This design was run with modified .lib files in place of the original ASAP7 PDK's. Gate delays, capacitances and power were changed (see the excerpt below), so these are not the results of the original ASAP7. The PDK's .lef, .gds and wire RC files are unchanged.

File: src/rtl/mem_port_arbiter.sv
// Two-requester arbiter for a single BRAM port: round-robin from idle, burst fairness limit with
// an owner lock, and read data routed back to whichever port issued the read.
module mem_port_arbiter #(
  parameter int unsigned MEM_SELECT_BITS = 4,
  parameter int unsigned ADDR_BITS       = 8,
  parameter int unsigned DATA_BITS       = 16,
  parameter int unsigned MAX_BURST       = 16
) (
  input  logic                       clk,
  input  logic                       resetn,
  input  logic                       a_req,
  input  logic                       a_lock,
  input  logic                       a_wr,
  input  logic [MEM_SELECT_BITS-1:0] a_sel,
  input  logic [ADDR_BITS-1:0]       a_addr,
  input  logic [DATA_BITS-1:0]       a_wdata,
  output logic                       a_gnt,
  output logic                       a_rvalid,
  output logic [DATA_BITS-1:0]       a_rdata,
  input  logic                       b_req,
  input  logic                       b_lock,
  input  logic                       b_wr,
  input  logic [MEM_SELECT_BITS-1:0] b_sel,
  input  logic [ADDR_BITS-1:0]       b_addr,
  input  logic [DATA_BITS-1:0]       b_wdata,
  output logic                       b_gnt,
  output logic                       b_rvalid,
  output logic [DATA_BITS-1:0]       b_rdata,
  output logic [MEM_SELECT_BITS-1:0] mem_select,
  output logic [ADDR_BITS-1:0]       mem_addr,
  output logic [DATA_BITS-1:0]       write_data,
  output logic                       rd_en,
  output logic                       wr_en,
  input  logic [DATA_BITS-1:0]       mem_out,
  output logic [1:0]                 owner
);

  localparam int unsigned CntBits = $clog2(MAX_BURST + 1);
  localparam logic [CntBits-1:0] CntMax = CntBits'(MAX_BURST);

  // Encoding doubles as the owner debug output.
  localparam logic [1:0] StIdle = 2'b00;
  localparam logic [1:0] StOwnA = 2'b01;
  localparam logic [1:0] StOwnB = 2'b10;

  logic [1:0]         state_q, state_d;
  logic [CntBits-1:0] cnt_q, cnt_d, cnt_inc;
  logic               ptr_q, ptr_d;  // 0: A wins the next contention from idle
  logic               a_rvalid_q, b_rvalid_q;
  logic               a_access, b_access, burst_done;

  assign a_gnt    = (state_q == StOwnA);
  assign b_gnt    = (state_q == StOwnB);
  assign a_access = a_gnt & a_req;
  assign b_access = b_gnt & b_req;
  assign owner    = state_q;

  assign cnt_inc    = (cnt_q == CntMax) ? cnt_q : cnt_q + CntBits'(1);
  // Includes the access being made this cycle, so the handover follows the last allowed access.
  assign burst_done = (cnt_inc == CntMax);

  always_comb begin
    mem_select = '0;
    mem_addr   = '0;
    write_data = '0;
    rd_en      = 1'b0;
    wr_en      = 1'b0;
    if (a_access) begin
      mem_select = a_sel;
      mem_addr   = a_addr;
      write_data = a_wdata;
      wr_en      = a_wr;
      rd_en      = ~a_wr;
    end else if (b_access) begin
      mem_select = b_sel;
      mem_addr   = b_addr;
      write_data = b_wdata;
      wr_en      = b_wr;
      rd_en      = ~b_wr;
    end
  end

  always_comb begin
    state_d = state_q;
    cnt_d   = cnt_q;
    ptr_d   = ptr_q;
    unique case (state_q)
      StIdle: begin
        if (a_req && (!b_req || !ptr_q)) begin
          state_d = StOwnA;
        end else if (b_req) begin
          state_d = StOwnB;
        end
      end
      StOwnA: begin
        if (!a_req) begin
          state_d = b_req ? StOwnB : StIdle;
        end else begin
          cnt_d = cnt_inc;
          if (burst_done && b_req && !a_lock) begin
            state_d = StOwnB;
          end
        end
      end
      StOwnB: begin
        if (!b_req) begin
          state_d = a_req ? StOwnA : StIdle;
        end else begin
          cnt_d = cnt_inc;
          if (burst_done && a_req && !b_lock) begin
            state_d = StOwnA;
          end
        end
      end
      default: state_d = StIdle;
    endcase
    if (state_d != state_q) begin
      cnt_d = '0;
      if (state_d == StOwnA) begin
        ptr_d = 1'b1;
      end else if (state_d == StOwnB) begin
        ptr_d = 1'b0;
      end
    end
  end

  always_ff @(posedge clk or negedge resetn) begin
    if (!resetn) begin
      state_q    <= StIdle;
      cnt_q      <= '0;
      ptr_q      <= 1'b0;
      a_rvalid_q <= 1'b0;
      b_rvalid_q <= 1'b0;
    end else begin
      state_q    <= state_d;
      cnt_q      <= cnt_d;
      ptr_q      <= ptr_d;
      a_rvalid_q <= a_access & ~a_wr;
      b_rvalid_q <= b_access & ~b_wr;
    end
  end

  assign a_rvalid = a_rvalid_q;
  assign b_rvalid = b_rvalid_q;
  assign a_rdata  = a_rvalid_q ? mem_out : '0;
  assign b_rdata  = b_rvalid_q ? mem_out : '0;

endmodule

File: config.mk
export PLATFORM = asap7
export DESIGN_NAME = mem_port_arbiter
export DESIGN_NICKNAME = d
export VERILOG_FILES = /design/src/rtl/mem_port_arbiter.sv
export SDC_FILE = /design/constraint.sdc
export NUM_CORES = 1
export LEC_CHECK = 0
export BC_NLDM_LIB_FILES = /design/modified/asap7sc7p5t_AO_RVT_FF_nldm_211120.lib /design/modified/asap7sc7p5t_INVBUF_RVT_FF_nldm_220122.lib /design/modified/asap7sc7p5t_OA_RVT_FF_nldm_211120.lib /design/modified/asap7sc7p5t_SIMPLE_RVT_FF_nldm_211120.lib /design/modified/asap7sc7p5t_SEQ_RVT_FF_nldm_220123.lib
export BUFFER_PORTS_ARGS = -buffer_cell BUFx2_ASAP7_75t_R
export CAP_MARGIN = 20
export CELL_PAD_IN_SITES_DETAIL_PLACEMENT = 1
export CELL_PAD_IN_SITES_GLOBAL_PLACEMENT = 2
export CORE_AREA = 1 1 10.6 10.8
export CORNER = BC
export DETAILED_ROUTE_END_ITERATION = 12
export DIE_AREA = 0 0 11.6 11.8
export PLACE_DENSITY_LB_ADDON = 0.1
export SYNTH_ARGS = -nofsm -noshare
export SYNTH_HDL_FRONTEND = slang
export SYNTH_SLANG_ARGS = --single-unit
File: constraint.sdc
# times in ps, capacitances in fF
create_clock -name clk -period 290 [get_ports clk]
set_clock_uncertainty 5 [all_clocks]
set_input_delay 58 -clock clk [delete_from_list [all_inputs] [get_ports clk]]
set_output_delay 58 -clock clk [all_outputs]
set_load 0.5 [all_outputs]
File: asap7_excerpts/config.mk
# From asap7/config.mk (excerpt)
# A value set with ?= is a default, which the design's own settings replace.
export DONT_USE_CELLS          = *x1p*_ASAP7* *xp*_ASAP7*
export DONT_USE_CELLS          += SDF* ICG*
export PLACE_DENSITY ?= 0.60
export MIN_ROUTING_LAYER       ?= M2
export MIN_CLK_ROUTING_LAYER   ?= M4
export MAX_ROUTING_LAYER       ?= M7
File: asap7_excerpts/tech.lef
# From asap7/lef/asap7_tech_1x_201209.lef (excerpt)
LAYER M2
  TYPE ROUTING ;
  DIRECTION HORIZONTAL ;
  WIDTH 0.018 ;
  PITCH 0.045 0.036 ;
END M2
LAYER M3
  TYPE ROUTING ;
  DIRECTION VERTICAL ;
  PITCH 0.036 ;
  WIDTH 0.018 ;
END M3
LAYER M4
  TYPE ROUTING ;
  DIRECTION HORIZONTAL ;
  PITCH 0.048 ;
  WIDTH 0.024 ;
END M4
LAYER M5
  TYPE ROUTING ;
  DIRECTION VERTICAL ;
  PITCH 0.048 ;
  WIDTH 0.024 ;
END M5
LAYER M6
  TYPE ROUTING ;
  DIRECTION HORIZONTAL ;
  PITCH 0.064 ;
  WIDTH 0.032 ;
END M6
LAYER M7
  TYPE ROUTING ;
  DIRECTION VERTICAL ;
  PITCH 0.064 ;
  WIDTH 0.032 ;
  TYPE ROUTING ;
  DIRECTION VERTICAL ;
END M7
# From asap7/lef/asap7sc7p5t_28_R_1x_220121a.lef (excerpt)
SITE asap7sc7p5t
  CLASS CORE ;
  SIZE 0.054 BY 0.270 ;
END asap7sc7p5t
File: asap7_excerpts/setRC.tcl
# From asap7/setRC.tcl (excerpt)
# kohm/um and fF/um, for estimates until the routed wires are extracted.
set_layer_rc -layer M2 -resistance 4.62311E-02 -capacitance 1.84542E-01
set_layer_rc -layer M3 -resistance 3.63251E-02 -capacitance 1.53955E-01
set_layer_rc -layer M4 -resistance 2.03083E-02 -capacitance 1.89434E-01
set_layer_rc -layer M5 -resistance 1.93005E-02 -capacitance 1.71593E-01
set_layer_rc -layer M6 -resistance 1.18619E-02 -capacitance 1.76146E-01
set_layer_rc -layer M7 -resistance 1.25311E-02 -capacitance 1.47030E-01
set_wire_rc -signal -resistance 3.23151E-02 -capacitance 1.73323E-01
set_wire_rc -clock -resistance 5.13971E-02 -capacitance 1.44549E-01
File: asap7_excerpts/modified/cells.lib
/* modified .lib (not the original values) */
/* An excerpt, not the whole library; the values are the modified ones that the flow read. It holds,
   for a selection of cell families, the type with the most total area after synthesis. Some cells
   of the worst setup path after layout are included. Some of that path's arcs have their delay
   table, with only the index points near the path's slews and loads. Where several tables fit an
   arc's edges, the slowest sets its delay; tables that set no delay on this path are left out. The
   other tables are samples, cut to their first index points. Units and nominal conditions, the same
   in each file, are given once. Other cells, attributes and tables are omitted. */
/* /design/modified/asap7sc7p5t_AO_RVT_FF_nldm_211120.lib (modified) */
library (asap7sc7p5t_AO_RVT_FF_nldm_211120) {
  delay_model : table_lookup;
  capacitive_load_unit (1,ff);
  leakage_power_unit : "1pW";
  time_unit : "1ps";
  voltage_unit : "1V";
  nom_voltage : 0.77;
  lu_table_template (delay_template_7x7_x1) {
    variable_1 : input_net_transition;
    variable_2 : total_output_net_capacitance;
  }
  power_lut_template (power_template_7x7_x1) {
    variable_1 : input_transition_time;
    variable_2 : total_output_net_capacitance;
  }
  cell (AO32x1_ASAP7_75t_R) {
    area : 0.11664;
    leakage_power () {
      value : 59.9765;
    }
    pin (Y) {
      direction : output;
      function : "(A1 * A2 * A3) + (B1 * B2)";
      timing () {
        related_pin : "B1";
        timing_sense : positive_unate;
        timing_type : combinational;
        when : "(A1 * A2 * !A3 * B2)";
        cell_rise (delay_template_7x7_x1) {
          index_1 ("40, 80");
          index_2 ("0.72, 1.44");
          values ( \
            "16.5577, 18.4287", \
            "20.1585, 22.1006" \
          );
        }
      }
      internal_power () {
        related_pin : "B2";
        when : "(!A1 * !A2 * !A3 * B1)";
        rise_power (power_template_7x7_x1) {
          index_1 ("5, 10");
          index_2 ("0.72, 1.44, 2.88");
          values ( \
            "0.0897876, 0.0930541, 0.0967608", \
            "0.0872326, 0.0902706, 0.093949" \
          );
        }
      }
    }
    pin (A1) {
      direction : input;
      capacitance : 0.605967;
      rise_capacitance : 0.600626;
      fall_capacitance : 0.605967;
    }
    pin (A2) {
      direction : input;
      capacitance : 0.512013;
      rise_capacitance : 0.512013;
      fall_capacitance : 0.508363;
    }
    pin (A3) {
      direction : input;
      capacitance : 0.564018;
      rise_capacitance : 0.564018;
      fall_capacitance : 0.560077;
    }
    pin (B1) {
      direction : input;
      capacitance : 0.529641;
      rise_capacitance : 0.528823;
      fall_capacitance : 0.529641;
    }
    pin (B2) {
      direction : input;
      capacitance : 0.482967;
      rise_capacitance : 0.482967;
      fall_capacitance : 0.477371;
    }
  }
}
/* /design/modified/asap7sc7p5t_INVBUF_RVT_FF_nldm_220122.lib (modified) */
library (asap7sc7p5t_INVBUF_RVT_FF_nldm_211120) {
  lu_table_template (delay_template_7x7_x1) {
    variable_1 : input_net_transition;
    variable_2 : total_output_net_capacitance;
  }
  cell (BUFx2_ASAP7_75t_R) {
    area : 0.0729;
    leakage_power () {
      value : 45.2289;
    }
    pin (Y) {
      direction : output;
      function : "A";
      timing () {
        related_pin : "A";
        timing_sense : positive_unate;
        timing_type : combinational;
        cell_rise (delay_template_7x7_x1) {
          index_1 ("5, 10");
          index_2 ("1.44, 2.88");
          values ( \
            "13.4747, 15.9031", \
            "15.0938, 17.516" \
          );
        }
      }
    }
    pin (A) {
      direction : input;
      capacitance : 0.513567;
      rise_capacitance : 0.513567;
      fall_capacitance : 0.513268;
    }
  }
  cell (BUFx3_ASAP7_75t_R) {
    area : 0.08748;
    pin (Y) {
      direction : output;
      function : "A";
      timing () {
        related_pin : "A";
        timing_sense : positive_unate;
        timing_type : combinational;
        cell_rise (delay_template_7x7_x1) {
          index_1 ("5, 10, 20");
          index_2 ("23.04, 46.08");
          values ( \
            "33.3541, 54.7666", \
            "34.9183, 56.3276", \
            "37.7432, 59.1687" \
          );
        }
      }
    }
    pin (A) {
      direction : input;
      capacitance : 0.617227;
      rise_capacitance : 0.617096;
      fall_capacitance : 0.617227;
    }
  }
  cell (INVx1_ASAP7_75t_R) {
    area : 0.04374;
    leakage_power () {
      value : 14.6773;
    }
    pin (Y) {
      direction : output;
      function : "!A";
    }
    pin (A) {
      direction : input;
      capacitance : 0.909342;
      rise_capacitance : 0.909292;
      fall_capacitance : 0.909342;
    }
  }
  cell (INVx2_ASAP7_75t_R) {
    area : 0.05832;
    pin (Y) {
      direction : output;
      function : "!A";
      timing () {
        related_pin : "A";
        timing_sense : negative_unate;
        timing_type : combinational;
        cell_rise (delay_template_7x7_x1) {
          index_1 ("40, 80");
          index_2 ("5.76, 11.52");
          values ( \
            "15.4469, 22.1507", \
            "20.7562, 29.826" \
          );
        }
      }
    }
    pin (A) {
      direction : input;
      capacitance : 1.7562;
      rise_capacitance : 1.75492;
      fall_capacitance : 1.7562;
    }
  }
}
/* /design/modified/asap7sc7p5t_OA_RVT_FF_nldm_211120.lib (modified) */
library (asap7sc7p5t_OA_RVT_FF_nldm_211120) {
  lu_table_template (delay_template_7x7_x1) {
    variable_1 : input_net_transition;
    variable_2 : total_output_net_capacitance;
  }
  cell (OAI21x1_ASAP7_75t_R) {
    area : 0.11664;
    leakage_power () {
      value : 52.1975;
    }
    pin (Y) {
      direction : output;
      function : "(!A1 * !A2) + (!B)";
      timing () {
        related_pin : "A1";
        timing_sense : negative_unate;
        timing_type : combinational;
        cell_rise (delay_template_7x7_x1) {
          index_1 ("5, 10, 20");
          index_2 ("0.72, 1.44, 2.88");
          values ( \
            "8.08155, 10.1124, 14.0418", \
            "9.67729, 11.6763, 15.6177", \
            "12.3404, 14.813, 19.035" \
          );
        }
      }
    }
    pin (A1) {
      direction : input;
      capacitance : 1.37552;
      rise_capacitance : 1.37552;
      fall_capacitance : 1.35966;
    }
    pin (A2) {
      direction : input;
      capacitance : 1.1976;
      rise_capacitance : 1.19615;
      fall_capacitance : 1.1976;
    }
    pin (B) {
      direction : input;
      capacitance : 1.53057;
      rise_capacitance : 1.52988;
      fall_capacitance : 1.53057;
    }
  }
}
/* /design/modified/asap7sc7p5t_SIMPLE_RVT_FF_nldm_211120.lib (modified) */
library (asap7sc7p5t_SIMPLE_RVT_FF_nldm_250407) {
  lu_table_template (delay_template_7x7) {
    variable_1 : input_net_transition;
    variable_2 : total_output_net_capacitance;
  }
  power_lut_template (power_template_7x7) {
    variable_1 : input_transition_time;
    variable_2 : total_output_net_capacitance;
  }
  cell (AND2x2_ASAP7_75t_R) {
    area : 0.08748;
    cell_leakage_power : 70.3699;
    leakage_power () {
      value : 70.3699;
    }
    pin (Y) {
      direction : output;
      function : "(A * B)";
      internal_power () {
        related_pin : "B";
        rise_power (power_template_7x7) {
          index_1 ("5, 10, 20");
          index_2 ("1.44, 2.88, 5.76");
          values ( \
            "0.490853, 0.507244, 0.523021", \
            "0.483431, 0.497758, 0.515131", \
            "0.47409, 0.482952, 0.501561" \
          );
        }
      }
    }
    pin (A) {
      direction : input;
      capacitance : 0.701253;
      rise_capacitance : 0.701253;
      fall_capacitance : 0.687253;
    }
    pin (B) {
      direction : input;
      capacitance : 0.715494;
      rise_capacitance : 0.714412;
      fall_capacitance : 0.715494;
    }
  }
  cell (AND3x1_ASAP7_75t_R) {
    area : 0.08748;
    pin (Y) {
      direction : output;
      function : "(A * B * C)";
      timing () {
        related_pin : "C";
        timing_sense : positive_unate;
        timing_type : combinational;
        cell_rise (delay_template_7x7) {
          index_1 ("20, 40, 80");
          index_2 ("0.72, 1.44");
          values ( \
            "19.0026, 21.6116", \
            "20.7297, 23.4116", \
            "23.4045, 26.1564" \
          );
        }
      }
    }
    pin (A) {
      direction : input;
      capacitance : 0.810119;
      rise_capacitance : 0.809003;
      fall_capacitance : 0.810119;
    }
    pin (B) {
      direction : input;
      capacitance : 0.759434;
      rise_capacitance : 0.759434;
      fall_capacitance : 0.745582;
    }
    pin (C) {
      direction : input;
      capacitance : 0.800317;
      rise_capacitance : 0.800317;
      fall_capacitance : 0.785513;
    }
  }
  cell (NAND2x1_ASAP7_75t_R) {
    area : 0.08748;
    cell_leakage_power : 47.4648;
    leakage_power () {
      value : 47.4648;
    }
    pin (Y) {
      direction : output;
      function : "(!A) + (!B)";
      timing () {
        related_pin : "A";
        timing_sense : negative_unate;
        timing_type : combinational;
        cell_rise (delay_template_7x7) {
          index_1 ("5, 10");
          index_2 ("0.72, 1.44");
          values ( \
            "4.73051, 5.95189", \
            "5.73033, 6.959" \
          );
        }
      }
    }
    pin (A) {
      direction : input;
      capacitance : 1.34872;
      rise_capacitance : 1.34872;
      fall_capacitance : 1.30664;
    }
    pin (B) {
      direction : input;
      capacitance : 1.35069;
      rise_capacitance : 1.34868;
      fall_capacitance : 1.35069;
    }
  }
  cell (NOR2x1_ASAP7_75t_R) {
    area : 0.08748;
    cell_leakage_power : 27.9825;
    leakage_power () {
      value : 27.9825;
    }
    pin (Y) {
      direction : output;
      function : "(!A * !B)";
      timing () {
        related_pin : "A";
        timing_sense : negative_unate;
        timing_type : combinational;
        cell_rise (delay_template_7x7) {
          index_1 ("5, 10");
          index_2 ("0.72, 1.44, 2.88");
          values ( \
            "5.35426, 6.84497, 9.76061", \
            "6.316, 7.85429, 10.7845" \
          );
        }
      }
    }
    pin (A) {
      direction : input;
      capacitance : 1.41627;
      rise_capacitance : 1.36858;
      fall_capacitance : 1.41627;
    }
    pin (B) {
      direction : input;
      capacitance : 1.43545;
      rise_capacitance : 1.43545;
      fall_capacitance : 1.4329;
    }
  }
  cell (OR3x1_ASAP7_75t_R) {
    area : 0.08748;
    cell_leakage_power : 38.5876;
    leakage_power () {
      value : 38.5876;
    }
    pin (Y) {
      direction : output;
      function : "(A) + (B) + (C)";
      timing () {
        related_pin : "A";
        timing_sense : positive_unate;
        timing_type : combinational;
        cell_rise (delay_template_7x7) {
          index_1 ("5, 10, 20");
          index_2 ("0.72, 1.44");
          values ( \
            "8.98698, 10.8595", \
            "10.253, 12.1279", \
            "11.9822, 13.8841" \
          );
        }
      }
    }
    pin (A) {
      direction : input;
      capacitance : 0.594862;
      rise_capacitance : 0.594862;
      fall_capacitance : 0.593745;
    }
    pin (B) {
      direction : input;
      capacitance : 0.558;
      rise_capacitance : 0.547329;
      fall_capacitance : 0.558;
    }
    pin (C) {
      direction : input;
      capacitance : 0.588104;
      rise_capacitance : 0.576178;
      fall_capacitance : 0.588104;
    }
  }
  cell (TIEHIx1_ASAP7_75t_R) {
    area : 0.04374;
    cell_leakage_power : 0.596744;
    leakage_power () {
      value : 0.596744;
    }
    pin (H) {
      direction : output;
      function : "1";
    }
  }
  cell (XNOR2x2_ASAP7_75t_R) {
    area : 0.16038;
    cell_leakage_power : 89.5317;
    leakage_power () {
      value : 89.5317;
    }
    pin (Y) {
      direction : output;
      function : "(A * B) + (!A * !B)";
      timing () {
        related_pin : "A";
        timing_sense : non_unate;
        timing_type : combinational;
        cell_rise (delay_template_7x7) {
          index_1 ("5, 10, 20");
          index_2 ("1.44, 2.88");
          values ( \
            "11.8191, 13.1115", \
            "12.4777, 13.7732", \
            "13.6304, 14.9242" \
          );
        }
      }
    }
    pin (A) {
      direction : input;
      capacitance : 1.4502;
      rise_capacitance : 1.44161;
      fall_capacitance : 1.4502;
    }
    pin (B) {
      direction : input;
      capacitance : 1.35922;
      rise_capacitance : 1.35922;
      fall_capacitance : 1.23041;
    }
  }
}
/* /design/modified/asap7sc7p5t_SEQ_RVT_FF_nldm_220123.lib (modified) */
library (asap7sc7p5t_SEQ_RVT_FF_nldm_220123) {
  lu_table_template (delay_template_7x7) {
    variable_1 : input_net_transition;
    variable_2 : total_output_net_capacitance;
  }
  power_lut_template (passive_power_template_7x1) {
    variable_1 : input_transition_time;
  }
  cell (DFFASRHQNx1_ASAP7_75t_R) {
    area : 0.37908;
    leakage_power () {
      value : 125.843;
    }
    pin (QN) {
      direction : output;
      function : "IQN";
      timing () {
        related_pin : "CLK";
        timing_sense : non_unate;
        timing_type : rising_edge;
        cell_fall (delay_template_7x7) {
          index_1 ("10, 20, 40");
          index_2 ("2.88, 5.76, 11.52, 23.04");
          values ( \
            "48.2945, 57.9249, 73.4601, 101.169", \
            "51.0991, 60.73, 76.2625, 103.966", \
            "55.2367, 64.8754, 80.4174, 108.155" \
          );
        }
      }
    }
    pin (CLK) {
      direction : input;
      capacitance : 0.503152;
      rise_capacitance : 0.503152;
      fall_capacitance : 0.502958;
      internal_power () {
        when : "(!D * !RESETN * !SETN * !QN)";
        rise_power (passive_power_template_7x1) {
          index_1 ("5, 10");
          values ( \
            "0.337845, 0.332957" \
          );
        }
      }
    }
    pin (D) {
      direction : input;
      capacitance : 0.623429;
      rise_capacitance : 0.623429;
      fall_capacitance : 0.620511;
    }
    pin (RESETN) {
      direction : input;
      capacitance : 0.802909;
      rise_capacitance : 0.802909;
      fall_capacitance : 0.800303;
    }
    pin (SETN) {
      direction : input;
      capacitance : 1.16446;
      rise_capacitance : 1.16211;
      fall_capacitance : 1.16446;
    }
    ff (IQN,IQNN) {
      clear : "!SETN";
      clocked_on : "CLK";
      next_state : "!D";
      preset : "!RESETN";
    }
  }
}
The following results are with the modified .lib, not the original.
== Cells and area after synthesis, for the excerpt's cell types ==
Instances and area
  DFFASRHQNx1: count 10, total area 3.791 µm²
  AO32x1: count 29, total area 3.383 µm²
  AND2x2: count 37, total area 3.237 µm²
  BUFx2: count 14, total area 1.021 µm²
  OR3x1: count 6, total area 0.525 µm²
  OAI21x1: count 4, total area 0.467 µm²
  INVx1: count 9, total area 0.394 µm²
  NOR2x1: count 4, total area 0.350 µm²
  XNOR2x2: count 2, total area 0.321 µm²
  AND3x1: count 3, total area 0.262 µm²
  NAND2x1: count 2, total area 0.175 µm²
  INVx2: count 1, total area 0.058 µm²
  TIEHIx1: count 1, total area 0.044 µm²
  types not in the excerpt (16): count 23, total area 2.872 µm²
  total: count 145, total area 16.898 µm²

== Cell delays on the worst setup path of the routed design ==
Loads are pin plus wire capacitance. Wire resistance can move a delay away from a plain table lookup.
Launch
  path kind: register to output
  clock arrival at the launching flip-flop: 29.3 ps
Arcs
  DFFASRHQNx1: arc CLK to QN, edges rise to fall, wire delay to the input 0.0 ps, input slew 13.7 ps, output load 6.13 fF, arc delay 59.6 ps
  INVx2: arc A to Y, edges fall to rise, wire delay to the input 0.7 ps, input slew 43.6 ps, output load 5.93 fF, arc delay 15.7 ps
  AND3x1: arc C to Y, edges rise to rise, wire delay to the input 0.9 ps, input slew 20.9 ps, output load 0.64 fF, arc delay 18.8 ps
  BUFx3: arc A to Y, edges rise to rise, wire delay to the input 0.0 ps, input slew 9.0 ps, output load 24.07 fF, arc delay 30.7 ps
  AO32x1: arc B1 to Y, edges rise to rise, wire delay to the input 11.4 ps, input slew 67.5 ps, output load 0.73 fF, arc delay 19.0 ps
  BUFx2: arc A to Y, edges rise to rise, wire delay to the input 0.0 ps, input slew 7.6 ps, output load 1.15 fF, arc delay 13.8 ps
At the end point
  arrival time: 200.3 ps
  data required time: 227.0 ps
  slack: 26.7 ps

The following results are with the modified .lib, not the original.
==> metrics.csv <==
metric,value,unit
viasPerCell,5.98,
drive_above_1_share,0.700,
p_clk_frac,0.099,
die_y,11.8,um
hold_viol,0,
dp_hpwl,630,um
core-area,92.9,um^2
synth-seq-area-share,0.224,
final_area,29.2,um^2
synth_flop_cell,DFFASRHQNx1,
routed_wl,752,um
syn_inst,145,
stdcell_count,362,
rsz0062_at_grt,false,
crit_family,buffers and inverters,
grt.total_usage,0.0649,
htreeDepth,1,
cts_tree,built,
drv_cap,0,
setup-violations-final,0,
status,"complete, no violations",
grt.overflow.total,0,
cts-root-buf,BUFx2,
clkSinkCount,10,
syn_area,16.9,um^2
area_growth,72.7,%
fp-row-count,36,
fin_crit,263,ps
diodes,0,
cts_buffer_depth,2,
port_buffers,147,
min_path_type,primary input to async pin,
power.internal,173,uW
first_iter_violations,48,
p_switching,137,uW
grt_pass1_vias,2189,
post_cts_resized,0,
design.die.area,137,um^2
min_period_over_period,0.908,
tightest_slew,76.3,ps
path_max_fanout,33,
clk_latency,30,ps
vias,2163,
nets,372,
path_class,flop to output pin,
max_freq,3800,MHz
avgSynthCellArea,0.117,um^2
grt_max_degree,34,
cts_setup_buffers,0,
grt_pass1_wl,1140,um
path_clk_slew,15,ps
slowest_stage,DFFASRHQNx1,
drc,0,
combinationalPowerShare,0.691,
critPathCaptureType,output pin,
start_util,0.182,
wl_m4,96,um
cp.required,227,ps
ant_nets,0,
power.share.switching,0.441,
numCtsBuffers,3,
p_per_area,10600,mW/mm^2
cts_hold_buffers,0,
wire_per_inst,2.08,um
drv_slew,0,
path_cells,INVx2 -> AND3x1 -> BUFx3 -> AO32x1 -> BUFx2,
cpPeakStageDelay,60,ps
arrival,200,ps
die_w,11.6,um
ys_seq_elements,10,
yosysUniqueCellTypes,29,
boundaryPins,148,
relSlewSlack,0.762,
power_frac_seq,0.209,
place.gp.congestion,0.561,
wl_m3,295,um
vdd_drop_max,2.25,mV
route.layer.m2.wl,283,um
place_inst,359,
drtPass1Iterations,3,
path_buf_inv,3,
finalSetupTns,0,ps
yosys_warnings,1,
async_flop_share,1.00,
p_leak,0.0106,uW
cp-start-kind,flop,
post_dp_cell_area,29.0,um^2
==> cells in the mapped netlist (3+ instances only) <==
master	n	share of area
OAI21x1	4	0.028
BUFx2	14	0.060
NOR2x1	4	0.021
AND3x1	3	0.016
INVx1	9	0.023
OR3x1	6	0.031
DFFASRHQNx1	10	0.22
AND4x1	3	0.018
AO32x1	29	0.20
AND2x2	37	0.19
==> registers in the layout, indices dropped and copies added, names as in the netlist <==
name	count
owner	2
ptr_q	1
b_rvalid	1
cnt_q	5
a_rvalid	1
==> final timing paths <==
kind | start | to | slack (ps) | cells past startpoint
setup / recovery | owner[1] | write_data[1] | 27 | 5
hold / removal | resetn | cnt_q[4] | 23 | 1
setup reg to reg | cnt_q[1] | cnt_q[4] | 81 | 5
hold reg to reg | ptr_q | ptr_q | 43 | 1
max in group asynchronous | resetn | owner[1] | 246 | 1
min in group clk | a_wr | a_rvalid | 31 | 2
==> layout make-up <==
class                   instances  area (um^2)
inverters                      10        0.452
multi-input cells             108         11.3
clock buffers                   3        0.219
fillers                       625         63.7
tie cells                      10        0.437
well taps                      72         2.10
repair buffers                149         10.9
flip-flops and latches         10         3.79
==> power by group through the flow <==
| stage | clock network (uW) | logic (uW) | registers, uW |
|---|---|---|---|
| global placement | 0 | 218 | 66.6 |
| CTS | 31.8 | 218 | 65.3 |
| finish | 30.8 | 215 | 65.0 |
| global route | 33.6 | 228 | 66.1 |
| floorplan | 0 | 134 | 59.8 |
| detailed placement | 0 | 218 | 66.0 |
==> layer usage <==
metal	track usage	up-vias
M1	-	822
M2	0.142	1089
M3	0.114	177
M4	0.0276	73
M5	0.0380	2
M6	0	0
M7	0	-
==> cells by family after synthesis <==
kind of cell / Yosys count / synth area share
other: 1 / 0.00259
xor gates and xnor gates: 3 / 0.0285
AOI/OAI and AO/OA: 41 / 0.290
and+or+nand+nor: 64 / 0.350
buffers and inverters: 26 / 0.104
DFF: 10 / 0.224
==> per-stage QoR <==
step	setup slack [ps]	hold slack (ps)	util	total power, uW
after floorplan	57.6	36.1	-	194
after global placement	60.6	42.6	0.312	285
after detailed placement	59.6	42.0	0.312	284
after CTS	29.5	23.0	0.314	315
after global routing	19.6	23.1	0.314	328
final	26.7	23.0	0.314	310
==> cell usage in the layout (no fill, tap or decap), drive strengths merged, types with 3 or more instances in the layout <==
cell type,n
NOR2,4
OAI21,4
TIEHI,10
OR3,7
AO32,29
AND3,3
INV,10
AND2,37
AND4,5
DFFASRHQN,10
BUF,152
No activity file was read; power rests on OpenSTA's default activity.
